--- config.mk ---
export PLATFORM = ihp-sg13g2
export DESIGN_NAME = filt_multi
export DESIGN_NICKNAME = d
export VERILOG_FILES = /design/src/rtl/filt_multi.sv
export SDC_FILE = /design/constraint.sdc
export NUM_CORES = 1
export LEC_CHECK = 0
export BUFFER_PORTS_ARGS = -buffer_cell sg13g2_buf_4
export CORE_MARGIN = 25
export CORE_UTILIZATION = 52
export DETAILED_ROUTE_END_ITERATION = 6
export MAX_ROUTING_LAYER = Metal4
export PLACE_DENSITY = 0.84
export SYNTH_ARGS = -nofsm -noshare
export SYNTH_HDL_FRONTEND = slang
export SYNTH_SLANG_ARGS = --single-unit
--- constraint.sdc ---
create_clock -name clk -period 1 [get_ports clk]
set_clock_uncertainty 0.15 [all_clocks]
set_input_delay 0.1 -clock clk [delete_from_list [all_inputs] [get_ports clk]]
set_output_delay 0.1 -clock clk [all_outputs]
set_load 0.02 [all_outputs]
--- src/rtl/filt_multi.sv ---
// N-channel glitch filter / debouncer: optional per-channel synchronizer feeding an
// independent 4-state qualification FSM with separate rise and fall counts.
module filt_multi #(
    parameter int N           = 4,
    parameter int SYNC_STAGES = 2,
    parameter int RISE_CYC    = 10,
    parameter int FALL_CYC    = 10,
    parameter int CNT_W       = 4
) (
    input  logic         clk,
    input  logic         rst_n,
    input  logic         en,
    input  logic [N-1:0] i,
    output logic [N-1:0] y,
    output logic [N-1:0] rise_pls,
    output logic [N-1:0] fall_pls,
    output logic [N-1:0] glitch_pls
);

    localparam int MAX_CYC = (RISE_CYC > FALL_CYC) ? RISE_CYC : FALL_CYC;
    localparam logic [CNT_W-1:0] RISE_LAST = CNT_W'(RISE_CYC - 1);
    localparam logic [CNT_W-1:0] FALL_LAST = CNT_W'(FALL_CYC - 1);

    typedef enum logic [1:0] {
        ST_LO      = 2'd0,
        ST_PEND_HI = 2'd1,
        ST_HI      = 2'd2,
        ST_PEND_LO = 2'd3
    } state_t;

    generate
        if ((2 ** CNT_W) <= MAX_CYC || N < 1 || SYNC_STAGES < 0 || SYNC_STAGES > 3 ||
            RISE_CYC < 2 || FALL_CYC < 2) begin : g_bad_params
            $error("filt_multi: illegal parameter combination");
        end
    endgenerate

    logic [N-1:0] s;

    // Synchronizer keeps running while en=0 so the FSMs resume on fresh samples.
    generate
        if (SYNC_STAGES == 0) begin : g_nosync
            assign s = i;
        end else begin : g_sync
            logic [N-1:0] sync_q [SYNC_STAGES];
            always_ff @(posedge clk or negedge rst_n) begin
                if (!rst_n) begin
                    for (int k = 0; k < SYNC_STAGES; k++) sync_q[k] <= '0;
                end else begin
                    sync_q[0] <= i;
                    for (int k = 1; k < SYNC_STAGES; k++) sync_q[k] <= sync_q[k-1];
                end
            end
            assign s = sync_q[SYNC_STAGES-1];
        end
    endgenerate

    generate
        for (genvar k = 0; k < N; k++) begin : g_ch
            state_t           state_q, state_d;
            logic [CNT_W-1:0] cnt_q, cnt_d;
            logic             y_q, y_d;
            logic             rise_q, rise_d;
            logic             fall_q, fall_d;
            logic             glitch_q, glitch_d;

            always_ff @(posedge clk or negedge rst_n) begin
                if (!rst_n) begin
                    state_q  <= ST_LO;
                    cnt_q    <= '0;
                    y_q      <= 1'b0;
                    rise_q   <= 1'b0;
                    fall_q   <= 1'b0;
                    glitch_q <= 1'b0;
                end else begin
                    state_q  <= state_d;
                    cnt_q    <= cnt_d;
                    y_q      <= y_d;
                    rise_q   <= rise_d;
                    fall_q   <= fall_d;
                    glitch_q <= glitch_d;
                end
            end

            // Abort has priority over commit, so glitch never coincides with rise/fall.
            always_comb begin
                state_d  = state_q;
                cnt_d    = cnt_q;
                y_d      = y_q;
                rise_d   = 1'b0;
                fall_d   = 1'b0;
                glitch_d = 1'b0;
                if (en) begin
                    case (state_q)
                        ST_LO: begin
                            if (s[k]) begin
                                state_d = ST_PEND_HI;
                                cnt_d   = CNT_W'(1);
                            end else begin
                                cnt_d = '0;
                            end
                        end
                        ST_PEND_HI: begin
                            if (!s[k]) begin
                                state_d  = ST_LO;
                                cnt_d    = '0;
                                glitch_d = 1'b1;
                            end else if (cnt_q == RISE_LAST) begin
                                state_d = ST_HI;
                                cnt_d   = '0;
                                y_d     = 1'b1;
                                rise_d  = 1'b1;
                            end else begin
                                cnt_d = cnt_q + CNT_W'(1);
                            end
                        end
                        ST_HI: begin
                            if (!s[k]) begin
                                state_d = ST_PEND_LO;
                                cnt_d   = CNT_W'(1);
                            end else begin
                                cnt_d = '0;
                            end
                        end
                        ST_PEND_LO: begin
                            if (s[k]) begin
                                state_d  = ST_HI;
                                cnt_d    = '0;
                                glitch_d = 1'b1;
                            end else if (cnt_q == FALL_LAST) begin
                                state_d = ST_LO;
                                cnt_d   = '0;
                                y_d     = 1'b0;
                                fall_d  = 1'b1;
                            end else begin
                                cnt_d = cnt_q + CNT_W'(1);
                            end
                        end
                        default: begin
                            state_d = ST_LO;
                            cnt_d   = '0;
                        end
                    endcase
                end
            end

            assign y[k]          = y_q;
            assign rise_pls[k]   = rise_q;
            assign fall_pls[k]   = fall_q;
            assign glitch_pls[k] = glitch_q;
        end
    endgenerate

endmodule

Word level (Yosys, flattened, before mapping):

Cells that the tools add are included.

* bits in registers: 48
* input port bits: 7
* output and inout port bits: 16
* word-level logic and storage cells: 210

* add/subtract/negate cells: 4
* equal/unequal tests: 48
* multiplexer cells: 116
* reduce and logical (&&, ||, !) cells: 16

Operator list (count)
* two-way mux 1 bit: 64
* case mux 4 bit (4 select lines): 4
* two-way mux 2 bit: 24
* two-way mux 4 bit: 12
* inequality test 2 bit, second input constant: 24
* case mux 2 bit (4 select lines): 4
* inequality test 3 bit, second input constant: 8
* AND reduction 6 bit: 4
* AND reduction 5 bit: 4
* adder 4 x 1 -> 4 bit, second input constant: 4
* equality test 2 bit, second input constant: 8
* equality test 4 bit, second input constant: 4
* case mux 1 bit (2 select lines): 8
* equality test 2 x 1 -> 1 bit, second input constant: 4
* logical NOT 2 bit: 4
* nonzero test 2 bit: 4

Longest topological paths before layout:

Gate-level depths: netlist (run 1).

* depth after elaboration: 5
* depth in mapped cells: 5
* gate-level depth less buffers: 4

Least setup slack after synthesis (run 1):

OpenSTA, ideal clock, no wires.

* kind: register to register
* start: reg g_ch[1].cnt_q[0]
* end: reg g_ch[1].state_q[1]
* setup time: 0.122 ns
* data arrival time: 0.713 ns
* required time: 0.728 ns
* slack: 0.015 ns
* stages on the path, launching flop included: 4
* path buffers: 0
* period minus slack after synthesis: 0.985 ns
* cell sequence: dfrbpq_1 nand3b_1 nor3_2 mux2_1

* cells in the longest elaborated chain, start to end: 3
* elaborated cells between the ends (all ways): 4
* those cells by class: eq/ne: 3; reduce/logical: 1

RTL lines
* from (decl): line 61 `logic [CNT_W-1:0] cnt_q, cnt_d;`
* from (signal assigned): line 77 `cnt_q <= cnt_d;`
* equality test 4 bit *: line 108, 130
* inequality test 3 bit (no line)
* AND reduction 5 bit (no line) *
* to (signal assigned): line 76 `state_q <= state_d;`
* to (decl): line 60 `state_t state_q, state_d;`

Mark *: on every way between the ends. The rest lies on a longest branch, timed or not.
A chain may end at the register's enable or synchronous reset.

Worst setup path in the final report (run 1):

* start: reg g_ch[1].cnt_q[1]
* end: reg g_ch[1].fall_q

* cells in the longest elaborated chain, start to end: 5

RTL lines
* equality test 4 bit: line 130 `end else if (cnt_q == FALL_LAST) begin`
* two-way mux 1 bit: line 130
* two-way mux 1 bit: line 126 `if (s[k]) begin`
* two-way mux 1 bit: line 94 `case (state_q)`
* two-way mux 1 bit: line 93 `if (en) begin`
* named net g_ch[1].fall_d: line 64 `logic fall_q, fall_d;`
* to (signal assigned): line 80 `fall_q <= fall_d;`
* to (decl): line 64

The timed path passes the listed nets, and every way through them passes these cells.

==> results of run 1 <==
-- repair_timing --
action	in CTS	in global routing
setup buffers	2	3
resized for setup	0	21
hold buffers	5	0
endpoints found under the setup margin	1	22
hold endpoints to repair	5	0
pin swaps	1	7
-- worst reg2reg max path, delay by kind of cell (launching register included) --
family                 cells  stage delay [ns]
buffers and inverters      1             0.13
DFF                        1             0.19
and+or+nand+nor            4             0.43
-- kinds of logic after synthesis --
logic type / synth area share, %
multiplexers: 2.73
flip-flops: 59.1
buffers and inverters: 5.56
AO/OA/AOI/OAI: 12.7
XOR/XNOR: 1.46
AND/OR/NAND/NOR: 18.5
-- power by group through the flow --
stage               Combinational, uW  Sequential [uW]  Clock [uW]
floorplan                         141             2740           0
global placement                  270             2720           0
detailed placement                279             2720           0
CTS                               294             2690         742
global route                      335             2710         815
finish                            304             2700         727
-- path summary, 6_finish.rpt --
| kind | startpoint | end | depth (start not counted) |
|---|---|---|---|
| setup / recovery | g_ch[1].cnt_q[1] | g_ch[1].fall_q | 5 |
| hold / removal | en | g_ch[1].cnt_q[3] | 4 |
| setup reg to reg | g_ch[1].cnt_q[1] | g_ch[1].fall_q | 5 |
| hold reg to reg | g_sync.sync_q[7] | s[3] | 0 |
| max in group asynchronous | rst_n | g_ch[1].y_q | 4 |
| min in group asynchronous | rst_n | g_ch[0].state_q[0] | 2 |
-- Yosys cell counts --
cell type,count,area share [%]
a21o_1,6,1.9
nor2b_1,6,1.4
nand2b_1,20,4.6
dfrbpq_1,48,59
buf_2,3,0.68
and4_1,4,1.5
xnor2_1,4,1.5
nand2_1,10,1.8
and3_1,4,1.3
nor3_1,4,0.91
nor2_2,1,0.27
buf_1,16,2.9
or2_1,2,0.46
mux2_1,6,2.7
buf_8,1,0.59
inv_1,10,1.4
nor3_2,2,0.82
and2_1,4,0.91
nor2_1,15,2.7
nand3b_1,6,1.9
o21ai_1,28,6.4
a22oi_1,6,1.6
a21oi_1,12,2.7
-- registers in the layout (all words and copies together), names as in the netlist --
name,flops
g_ch.glitch_q,4
g_ch.y_q,4
g_ch.fall_q,4
g_sync.sync_q,4
g_ch.cnt_q,16
g_ch.state_q,8
g_ch.rise_q,4
s,4
-- per-stage QoR --
stage | total power (uW) | hold slack, ns | setup WS, ns | std cells
floorplan | 2880 | -0.0178 | 0.0155 | 218
global placement | 2990 | 0.0343 | 0.0153 | 265
detailed placement | 3000 | 0.0342 | -0.0458 | 265
CTS | 3730 | 0.0287 | -0.0143 | 281
global route | 3860 | 0.0315 | -0.0742 | 283
finish | 3730 | 0.0317 | -0.0132 | 283
-- layer usage --
layer / global-route usage [%] / up-vias
Metal1: - / 901
Metal5: - / -
Metal3: 5.88 / 30
Metal4: 0 / 0
Metal2: 12.4 / 698
-- area by class of cell --
cell class / instances / area (um^2)
sequential: 48 / 2370
fill: 336 / 2430
inverter: 10 / 54.4
multi-input combinational: 140 / 1440
timing repair buffer: 76 / 793
clock buffer: 9 / 131
==> impl_metrics.json, run 1 <==
{
  "outcome": "complete, but fails checks",
  "violations_in_the_final_reports": "setup timing",
  "final-hold-violation-count": 0,
  "fin_crit_sh_pct": 101,
  "power_density_nw_per_um2": 779,
  "layout_setup_ws_ns": -0.0132,
  "report.final.slew_viol_count": 0,
  "wl_metal3_mm": 2.21,
  "num_cts_buffers": 9,
  "fp.dieW_um": 137,
  "ys_types": 23,
  "coreArea_um2": 7220,
  "cpMaxStageDelayCell": "dfrbpq_1",
  "rsz0062_at_grt": "true",
  "fin_area_um2": 4790,
  "grt_first_pass_wirelength_mm": 9.45,
  "p_switching_uw": 591,
  "path_buf_inv": 1,
  "detail_route.wl_per_cell_um": 21.2,
  "end_kind": "flop",
  "vias_in_the_first_global_route": 1565,
  "final_core_util_pct": 66.3,
  "n_antenna_cell": 0,
  "tritoncts": "done",
  "timing.critical_path.cells": "nand3b_1 > nor3_2 > buf_2 > nand2_2 > nor2_2",
  "die-area_um2": 18900,
  "cp_data_required_time_ns": 0.96,
  "hold_path_class": "in -> reg",
  "grtUsageTotal_pct": 6.07,
  "slew_headroom_pct": 91.6,
  "yosys_register_bits": 48,
  "drv_cap": 0,
  "power.share.switching_pct": 15.8,
  "numPortBuffers": 22,
  "combPwrFrac_pct": 8.1,
  "clock-root-buffer": "buf_4",
  "tapCellCount": 0,
  "max_stage_delay_ns": 0.19,
  "grt-ovfl-total": 0,
  "worst_ir_drop_vdd_v": 0.00483,
  "boundaryPins": 23,
  "die_height_um": 137,
  "r2r_setup_slack_ns": -0.01,
  "worst-setup-path-type": "reg -> reg",
  "synth_seq_area_share_pct": 59.1,
  "clkSinkCount": 48,
  "maximum_number_of_pins_on_one_net_before_global_route_repair": 9,
  "clkTransAtPathRegs_ns": 0.05,
  "dpl-instance-area_um2": 4490,
  "route.top_layer_used": "Metal4",
  "ys_warn_count": 1,
  "cts_max_path_buffers": 2,
  "cellLeakagePower_uw": 0.187,
  "sequentialPowerShare_pct": 72.4,
  "critical-path-top-delay-family": "simple AND/OR/NAND/NOR gates",
  "place_hpwl_mm": 4.34,
  "worstSetupStartpointType": "flop",
  "postSynthAreaPerCell_um2": 18.3,
  "mappedNetlistArea_um2": 3980,
  "clock_tree.htree_level_count": 3,
  "top_library_cells_by_usage_in_the_layout_fill_and_taps_aside": "buf_1, dfrbpq_1, buf_4",
  "finalSetupTns_ns": -0.0295,
  "drt_drc_violations_left": 0,
  "first_iter_violations": 114,
  "place_congestion": 0.538,
  "synthesis.nets": 225,
  "dr_total_vias": 1629,
  "wirelength_metal2_mm": 3.65,
  "viasPerCell": 5.76,
  "timing_worst_slew_pin_value_ns": 0.211,
  "detailroute.wirelength.metal4_um": 136,
  "clk_latency_ns": 0.23,
  "antenna_found_initial": 0,
  "number_of_max_fanout_violations_in_the_final_report": 0,
  "leading_cell_type_in_the_layout_fill_and_taps_excluded": "buf_1",
  "floorplan.initialDensity_pct": 55.1,
  "timing.fmax_ghz": 0.987,
  "flow.area_growth_from_synthesis_pct": 20.3,
  "setup-violations-final": 4,
  "fin_crit_ns": 1.01,
  "p_int_uw": 3140,
  "post_route_cells_drive_above_1_share_pct": 21.2,
  "drt_pre_antenna_iters": 4,
  "finalWirelength_mm": 6.00,
  "worst-path-max-fanout": 5,
  "power_frac_clock_pct": 19.5,
  "placementRows": 22,
  "synthesis.instances": 218,
  "final_antenna_net_count": 0,
  "worstPathArrival_ns": 0.97,
  "finalNetCount": 292
}
Power figures use the tool's default switching activity.
==> inputs of run 2 (changes only) <==
==> constraint.sdc (replaced) <==
create_clock -name clk -period 1 [get_ports clk]
set_clock_uncertainty 0.15 [all_clocks]
set_input_delay 0.15 -clock clk [delete_from_list [all_inputs] [get_ports clk]]
set_output_delay 0.15 -clock clk [all_outputs]
set_load 0.02 [all_outputs]
==> run 2 against run 1 <==
Effect of this change: the flow now finishes without violations; clock-buffer cell count stayed put; highest routed layer unchanged; sequential share of layout area down 0.30 points; combinational power grew 3%; final cell count down 0.35%; fmax grew 3.1%.
==> impl_metrics.json, run 2 (synthesis results as in run 1) <==
{
  "flow.area_growth_from_synthesis_pct": 21.1,
  "setup-violations-final": 0,
  "vias_in_the_first_global_route": 1625,
  "reg.largest.list": "g_ch.cnt_q: 16 flops, g_ch.state_q: 8 flops",
  "placementRows": 22,
  "clkTransAtPathRegs_ns": 0.05,
  "sequentialPowerShare_pct": 72.2,
  "tapCellCount": 0,
  "place_congestion": 0.539,
  "p_switching_uw": 594,
  "drv_cap": 0,
  "dr_total_vias": 1641,
  "timing.critical_path.cells": "nand3b_1 > nor3_2 > a21oi_1 > nand2b_1",
  "drt_pre_antenna_iters": 4,
  "n_antenna_cell": 0,
  "grt_first_pass_wirelength_mm": 9.67,
  "numPortBuffers": 22,
  "final-hold-violation-count": 0,
  "worstPathArrival_ns": 0.95,
  "post_route_cells_drive_above_1_share_pct": 22.0,
  "timing_worst_slew_pin_value_ns": 0.202,
  "power_frac_clock_pct": 19.4,
  "worstSetupStartpointType": "flop",
  "dpl-instance-area_um2": 4530,
  "report.final.slew_viol_count": 0,
  "final_antenna_net_count": 0,
  "worst_setup_path_startpoint": "g_ch[1].cnt_q[1]",
  "outcome": "finished, final reports clean",
  "first_iter_violations": 116,
  "antenna_found_initial": 0,
  "fin_area_um2": 4820,
  "fin_crit_sh_pct": 98.3,
  "timing.fmax_ghz": 1.02,
  "boundaryPins": 23,
  "die-area_um2": 18900,
  "detail_route.wl_per_cell_um": 21.1,
  "power_density_nw_per_um2": 777,
  "viasPerCell": 5.82,
  "place_hpwl_mm": 4.27,
  "hold_path_class": "reg -> reg",
  "cellLeakagePower_uw": 0.185,
  "power.share.switching_pct": 15.9,
  "cts_max_path_buffers": 2,
  "maximum_number_of_pins_on_one_net_before_global_route_repair": 9,
  "drt_drc_violations_left": 0,
  "clock-root-buffer": "buf_4",
  "max_stage_delay_ns": 0.20,
  "largest_register_ffs": 16,
  "finalSetupTns_ns": 0,
  "critical_register_to_register_path_startpoint": "g_ch[1].cnt_q[1]",
  "tritoncts": "done",
  "num_cts_buffers": 9,
  "finalNetCount": 291,
  "whs_ns": 0.0407,
  "cp_data_required_time_ns": 0.97,
  "clkSinkCount": 48,
  "combPwrFrac_pct": 8.4,
  "number_of_max_fanout_violations_in_the_final_report": 0,
  "largest_register": "g_ch.cnt_q",
  "slew_headroom_pct": 91.9,
  "leading_cell_type_in_the_layout_fill_and_taps_excluded": "dfrbpq_1",
  "grtUsageTotal_pct": 6.09,
  "coreArea_um2": 7220,
  "clock_tree.htree_level_count": 3,
  "worst_ir_drop_vdd_v": 0.00469,
  "grt-ovfl-total": 0,
  "power.total_uw": 3750,
  "die_height_um": 137,
  "hold_path.startpoint": "g_sync.sync_q[4]",
  "top_library_cells_by_usage_in_the_layout_fill_and_taps_aside": "dfrbpq_1, buf_1, buf_4",
  "worst-path-max-fanout": 6,
  "fp.dieW_um": 137,
  "fill_cells": 339,
  "floorplan.initialDensity_pct": 55.1,
  "fin_crit_ns": 0.983,
  "finalWirelength_mm": 5.95,
  "cpMaxStageDelayCell": "nor3_2",
  "end_kind": "flop",
  "p_int_uw": 3150,
  "clk_latency_ns": 0.23,
  "worst-setup-path-type": "reg -> reg",
  "rsz0062_at_grt": "true"
}
[run 2: stage by stage]
| stage | setup WS (ns) | cells | utilization [%] |
|---|---|---|---|
| after floorplan | 0.0155 | 218 | - |
| after global placement | -0.0287 | 265 | 62.8 |
| after detailed placement | -0.0612 | 265 | 62.8 |
| after CTS | 0.0153 | 279 | 65.7 |
| after global routing | -0.0535 | 282 | 66.8 |
| final | 0.0170 | 282 | 66.8 |
[run 2: worst paths after layout]
path / endpoint / slack, ns / depth (start not counted)
max: g_ch[1].y_q / 0.02 / 4
min: s[0] / 0.04 / 0
max reg2reg: g_ch[1].y_q / 0.02 / 4
min reg2reg: s[0] / 0.04 / 0
max in group asynchronous: g_ch[0].glitch_q / 0.09 / 3
min in group asynchronous: g_ch[0].state_q[0] / 0.34 / 2
[run 2: critical path: cells and delay by family, from the launching register on]
family / cells / cell delay, ns
AND/OR/NAND/NOR: 3 / 0.42
AO/OA/AOI/OAI: 1 / 0.11
flip-flops: 1 / 0.18
[run 2: cell type report]
type | instances | area, um^2 | share of cell area (%)
Sequential cell | 48 | 2370 | 49.1
Multi-Input combinational cell | 140 | 1440 | 29.9
Timing Repair Buffer | 75 | 827 | 17.2
Clock buffer | 9 | 131 | 2.71
Inverter | 10 | 54.4 | 1.13
[run 2: power by group through the flow]
stage	Clock [uW]	Sequential (uW)	Combinational (uW)
final	728	2700	313
after global routing	814	2710	346
after global placement	0	2720	278
after detailed placement	0	2730	285
after CTS	736	2690	301
after floorplan	0	2740	141
[run 2: timing repair]
action / CTS / global route
hold endpoints to repair: 5 / 0
resized for setup: 0 / 19
hold buffers: 5 / 0
endpoints found under the setup margin: 0 / 19
setup buffers: 0 / 3
[run 2: layer usage]
| metal | wire length (um) | global-route usage (%) | share of wire (%) | vias up |
|---|---|---|---|---|
| Metal1 | - | - | - | 899 |
| Metal4 | 132 | 0 | 2.2 | 0 |
| Metal5 | 0 | - | 0 | - |
| Metal3 | 2230 | 6.10 | 38 | 29 |
| Metal2 | 3580 | 12.2 | 60 | 713 |
==> inputs of run 3 (changes only) <==
--- a/config.mk
+++ b/config.mk
@@ -6,7 +6,7 @@
 export NUM_CORES = 1
 export LEC_CHECK = 0
 export BUFFER_PORTS_ARGS = -buffer_cell sg13g2_buf_4
-export CORE_MARGIN = 25
+export CORE_MARGIN = 20
 export CORE_UTILIZATION = 52
 export DETAILED_ROUTE_END_ITERATION = 6
 export MAX_ROUTING_LAYER = Metal4
==> run 3 against run 2 <==
Effect of this change: non-clock buffer count is 5 higher; sequential power is essentially flat; register-to-register slack about the same; wire length fell by 6.1%; clock-buffer cell count did not move; clock power fell by 4.0%; worst hold slack better by 0.0043 ns; sequential cell count stayed put; final cell count increased by 1.8%.
==> impl_metrics.json, run 3 (synthesis results as in run 1) <==
{
  "fp.dieW_um": 127,
  "vias_in_the_first_global_route": 1587,
  "detail_route.wl_per_cell_um": 19.5,
  "first_iter_violations": 92,
  "hold_path_class": "reg -> reg",
  "clock-root-buffer": "buf_4",
  "fin_area_um2": 4820,
  "dr_total_vias": 1591,
  "worst_ir_drop_vdd_v": 0.00597,
  "fin_crit_sh_pct": 99.1,
  "post_route_cells_drive_above_1_share_pct": 19.5,
  "detailroute.wirelength.metal4_um": 144,
  "layout_setup_ws_ns": 0.00922,
  "drv_cap": 0,
  "clock_tree.htree_level_count": 3,
  "whs_ns": 0.0450,
  "largest_register_ffs": 16,
  "worst-path-max-fanout": 6,
  "final_antenna_net_count": 0,
  "n_antenna_cell": 0,
  "rsz0062_at_grt": "true",
  "boundaryPins": 23,
  "outcome": "finished, final reports clean",
  "cellLeakagePower_uw": 0.182,
  "leading_cell_type_in_the_layout_fill_and_taps_excluded": "buf_1",
  "flow.area_growth_from_synthesis_pct": 21.1,
  "end_kind": "flop",
  "floorplan.initialDensity_pct": 55.1,
  "drt_pre_antenna_iters": 4,
  "worst-setup-path-type": "reg -> reg",
  "critical_register_to_register_path_startpoint": "g_ch[1].cnt_q[1]",
  "tritoncts": "done",
  "dpl-instance-area_um2": 4530,
  "timing.fmax_ghz": 1.01,
  "reg2reg_depth": 3,
  "wirelength_metal2_mm": 3.33,
  "setup.worst_path.end": "g_ch[1].state_q[1]",
  "die_height_um": 127,
  "clkTransAtPathRegs_ns": 0.04,
  "largest_register": "g_ch.cnt_q",
  "power.total_uw": 3720,
  "drt_drc_violations_left": 0,
  "cp_data_required_time_ns": 0.96,
  "report.final.slew_viol_count": 0,
  "viasPerCell": 5.54,
  "worstSetupStartpointType": "flop",
  "placementRows": 22,
  "num_cts_buffers": 9,
  "worstPathArrival_ns": 0.95,
  "tapCellCount": 0,
  "power_density_nw_per_um2": 771,
  "fin_crit_ns": 0.991,
  "cts_max_path_buffers": 2,
  "setup-violations-final": 0,
  "die-area_um2": 16300,
  "top_library_cells_by_usage_in_the_layout_fill_and_taps_aside": "buf_1, dfrbpq_1, buf_4",
  "finalWirelength_mm": 5.58,
  "wl_metal3_mm": 2.11,
  "numPortBuffers": 22,
  "grtUsageTotal_pct": 6.93,
  "detailedPlace.worstSlack_ns": -0.0679,
  "number_of_max_fanout_violations_in_the_final_report": 0,
  "reg.largest.list": "g_ch.cnt_q: 16 flops, g_ch.state_q: 8 flops",
  "finalNetCount": 296,
  "final-hold-violation-count": 0,
  "place_congestion": 0.577,
  "maximum_number_of_pins_on_one_net_before_global_route_repair": 9,
  "clk_latency_ns": 0.23,
  "antenna_found_initial": 0,
  "clkSinkCount": 48,
  "worstReg2RegEnd": "g_ch[1].state_q[1]",
  "grt-ovfl-total": 0,
  "slew_headroom_pct": 91.7,
  "coreArea_um2": 7220,
  "worst_setup_path_startpoint": "g_ch[1].cnt_q[1]",
  "timing_worst_slew_pin_value_ns": 0.208,
  "place_hpwl_mm": 4.28,
  "r2r_setup_slack_ns": 0.009,
  "grt_first_pass_wirelength_mm": 9.12
}
## run 3: what timing repair did
action                                  CTS  global route
hold buffers                              5             0
endpoints found under the hold margin     6             0
endpoints found under the setup margin    0            20
setup buffers                             0             4
resized for setup                         0            17
## run 3: layer usage
metal | part of all wire, % | track usage (%) | up-vias
Metal1 | - | - | 908
Metal2 | 60 | 13.9 | 652
Metal3 | 38 | 6.91 | 31
Metal4 | 2.6 | 0 | 0
Metal5 | 0 | - | -
## run 3: layout make-up
type / instances / area [um^2]
clock buffer: 9 / 131
fill: 340 / 2410
inverter: 10 / 54.4
multi-input combinational: 140 / 1430
sequential: 48 / 2370
timing repair buffer: 80 / 835
## run 3: worst min-delay path by stage
stage / startpoint / endpoint / slack (ns) / depth (start not counted)
finish: g_sync.sync_q[4] / s[0] / 0.04 / 0
detailed placement: g_sync.sync_q[4] / s[0] / 0.03 / 0
floorplan: i[0] / g_sync.sync_q[4] / 0.03 / 0
CTS: g_sync.sync_q[4] / s[0] / 0.04 / 0
global route: g_sync.sync_q[4] / s[0] / 0.05 / 0
global placement: g_sync.sync_q[7] / s[3] / 0.03 / 0
## run 3: worst max-delay path, cell delays in order (launching register included)
cell and delay [ns]:
dfrbpq_1 0.18, nand3b_1 0.14, nor3_2 0.21, mux2_1 0.20
## run 3: where the power goes
part	internal (uW)	switching [uW]
combinational	157	155
clock	330	368
sequential	2660	42.1
total	3150	565
## run 3: per-stage QoR
step | TNS (ns) | cells | util, %
3_3_place_gp | -0.138 | 269 | 62.7
4_1_cts | 0 | 283 | 65.6
2_1_floorplan | 0 | 218 | -
3_5_place_dp | -0.490 | 269 | 62.7
6_report | 0 | 287 | 66.7
5_1_grt | -0.310 | 287 | 66.7
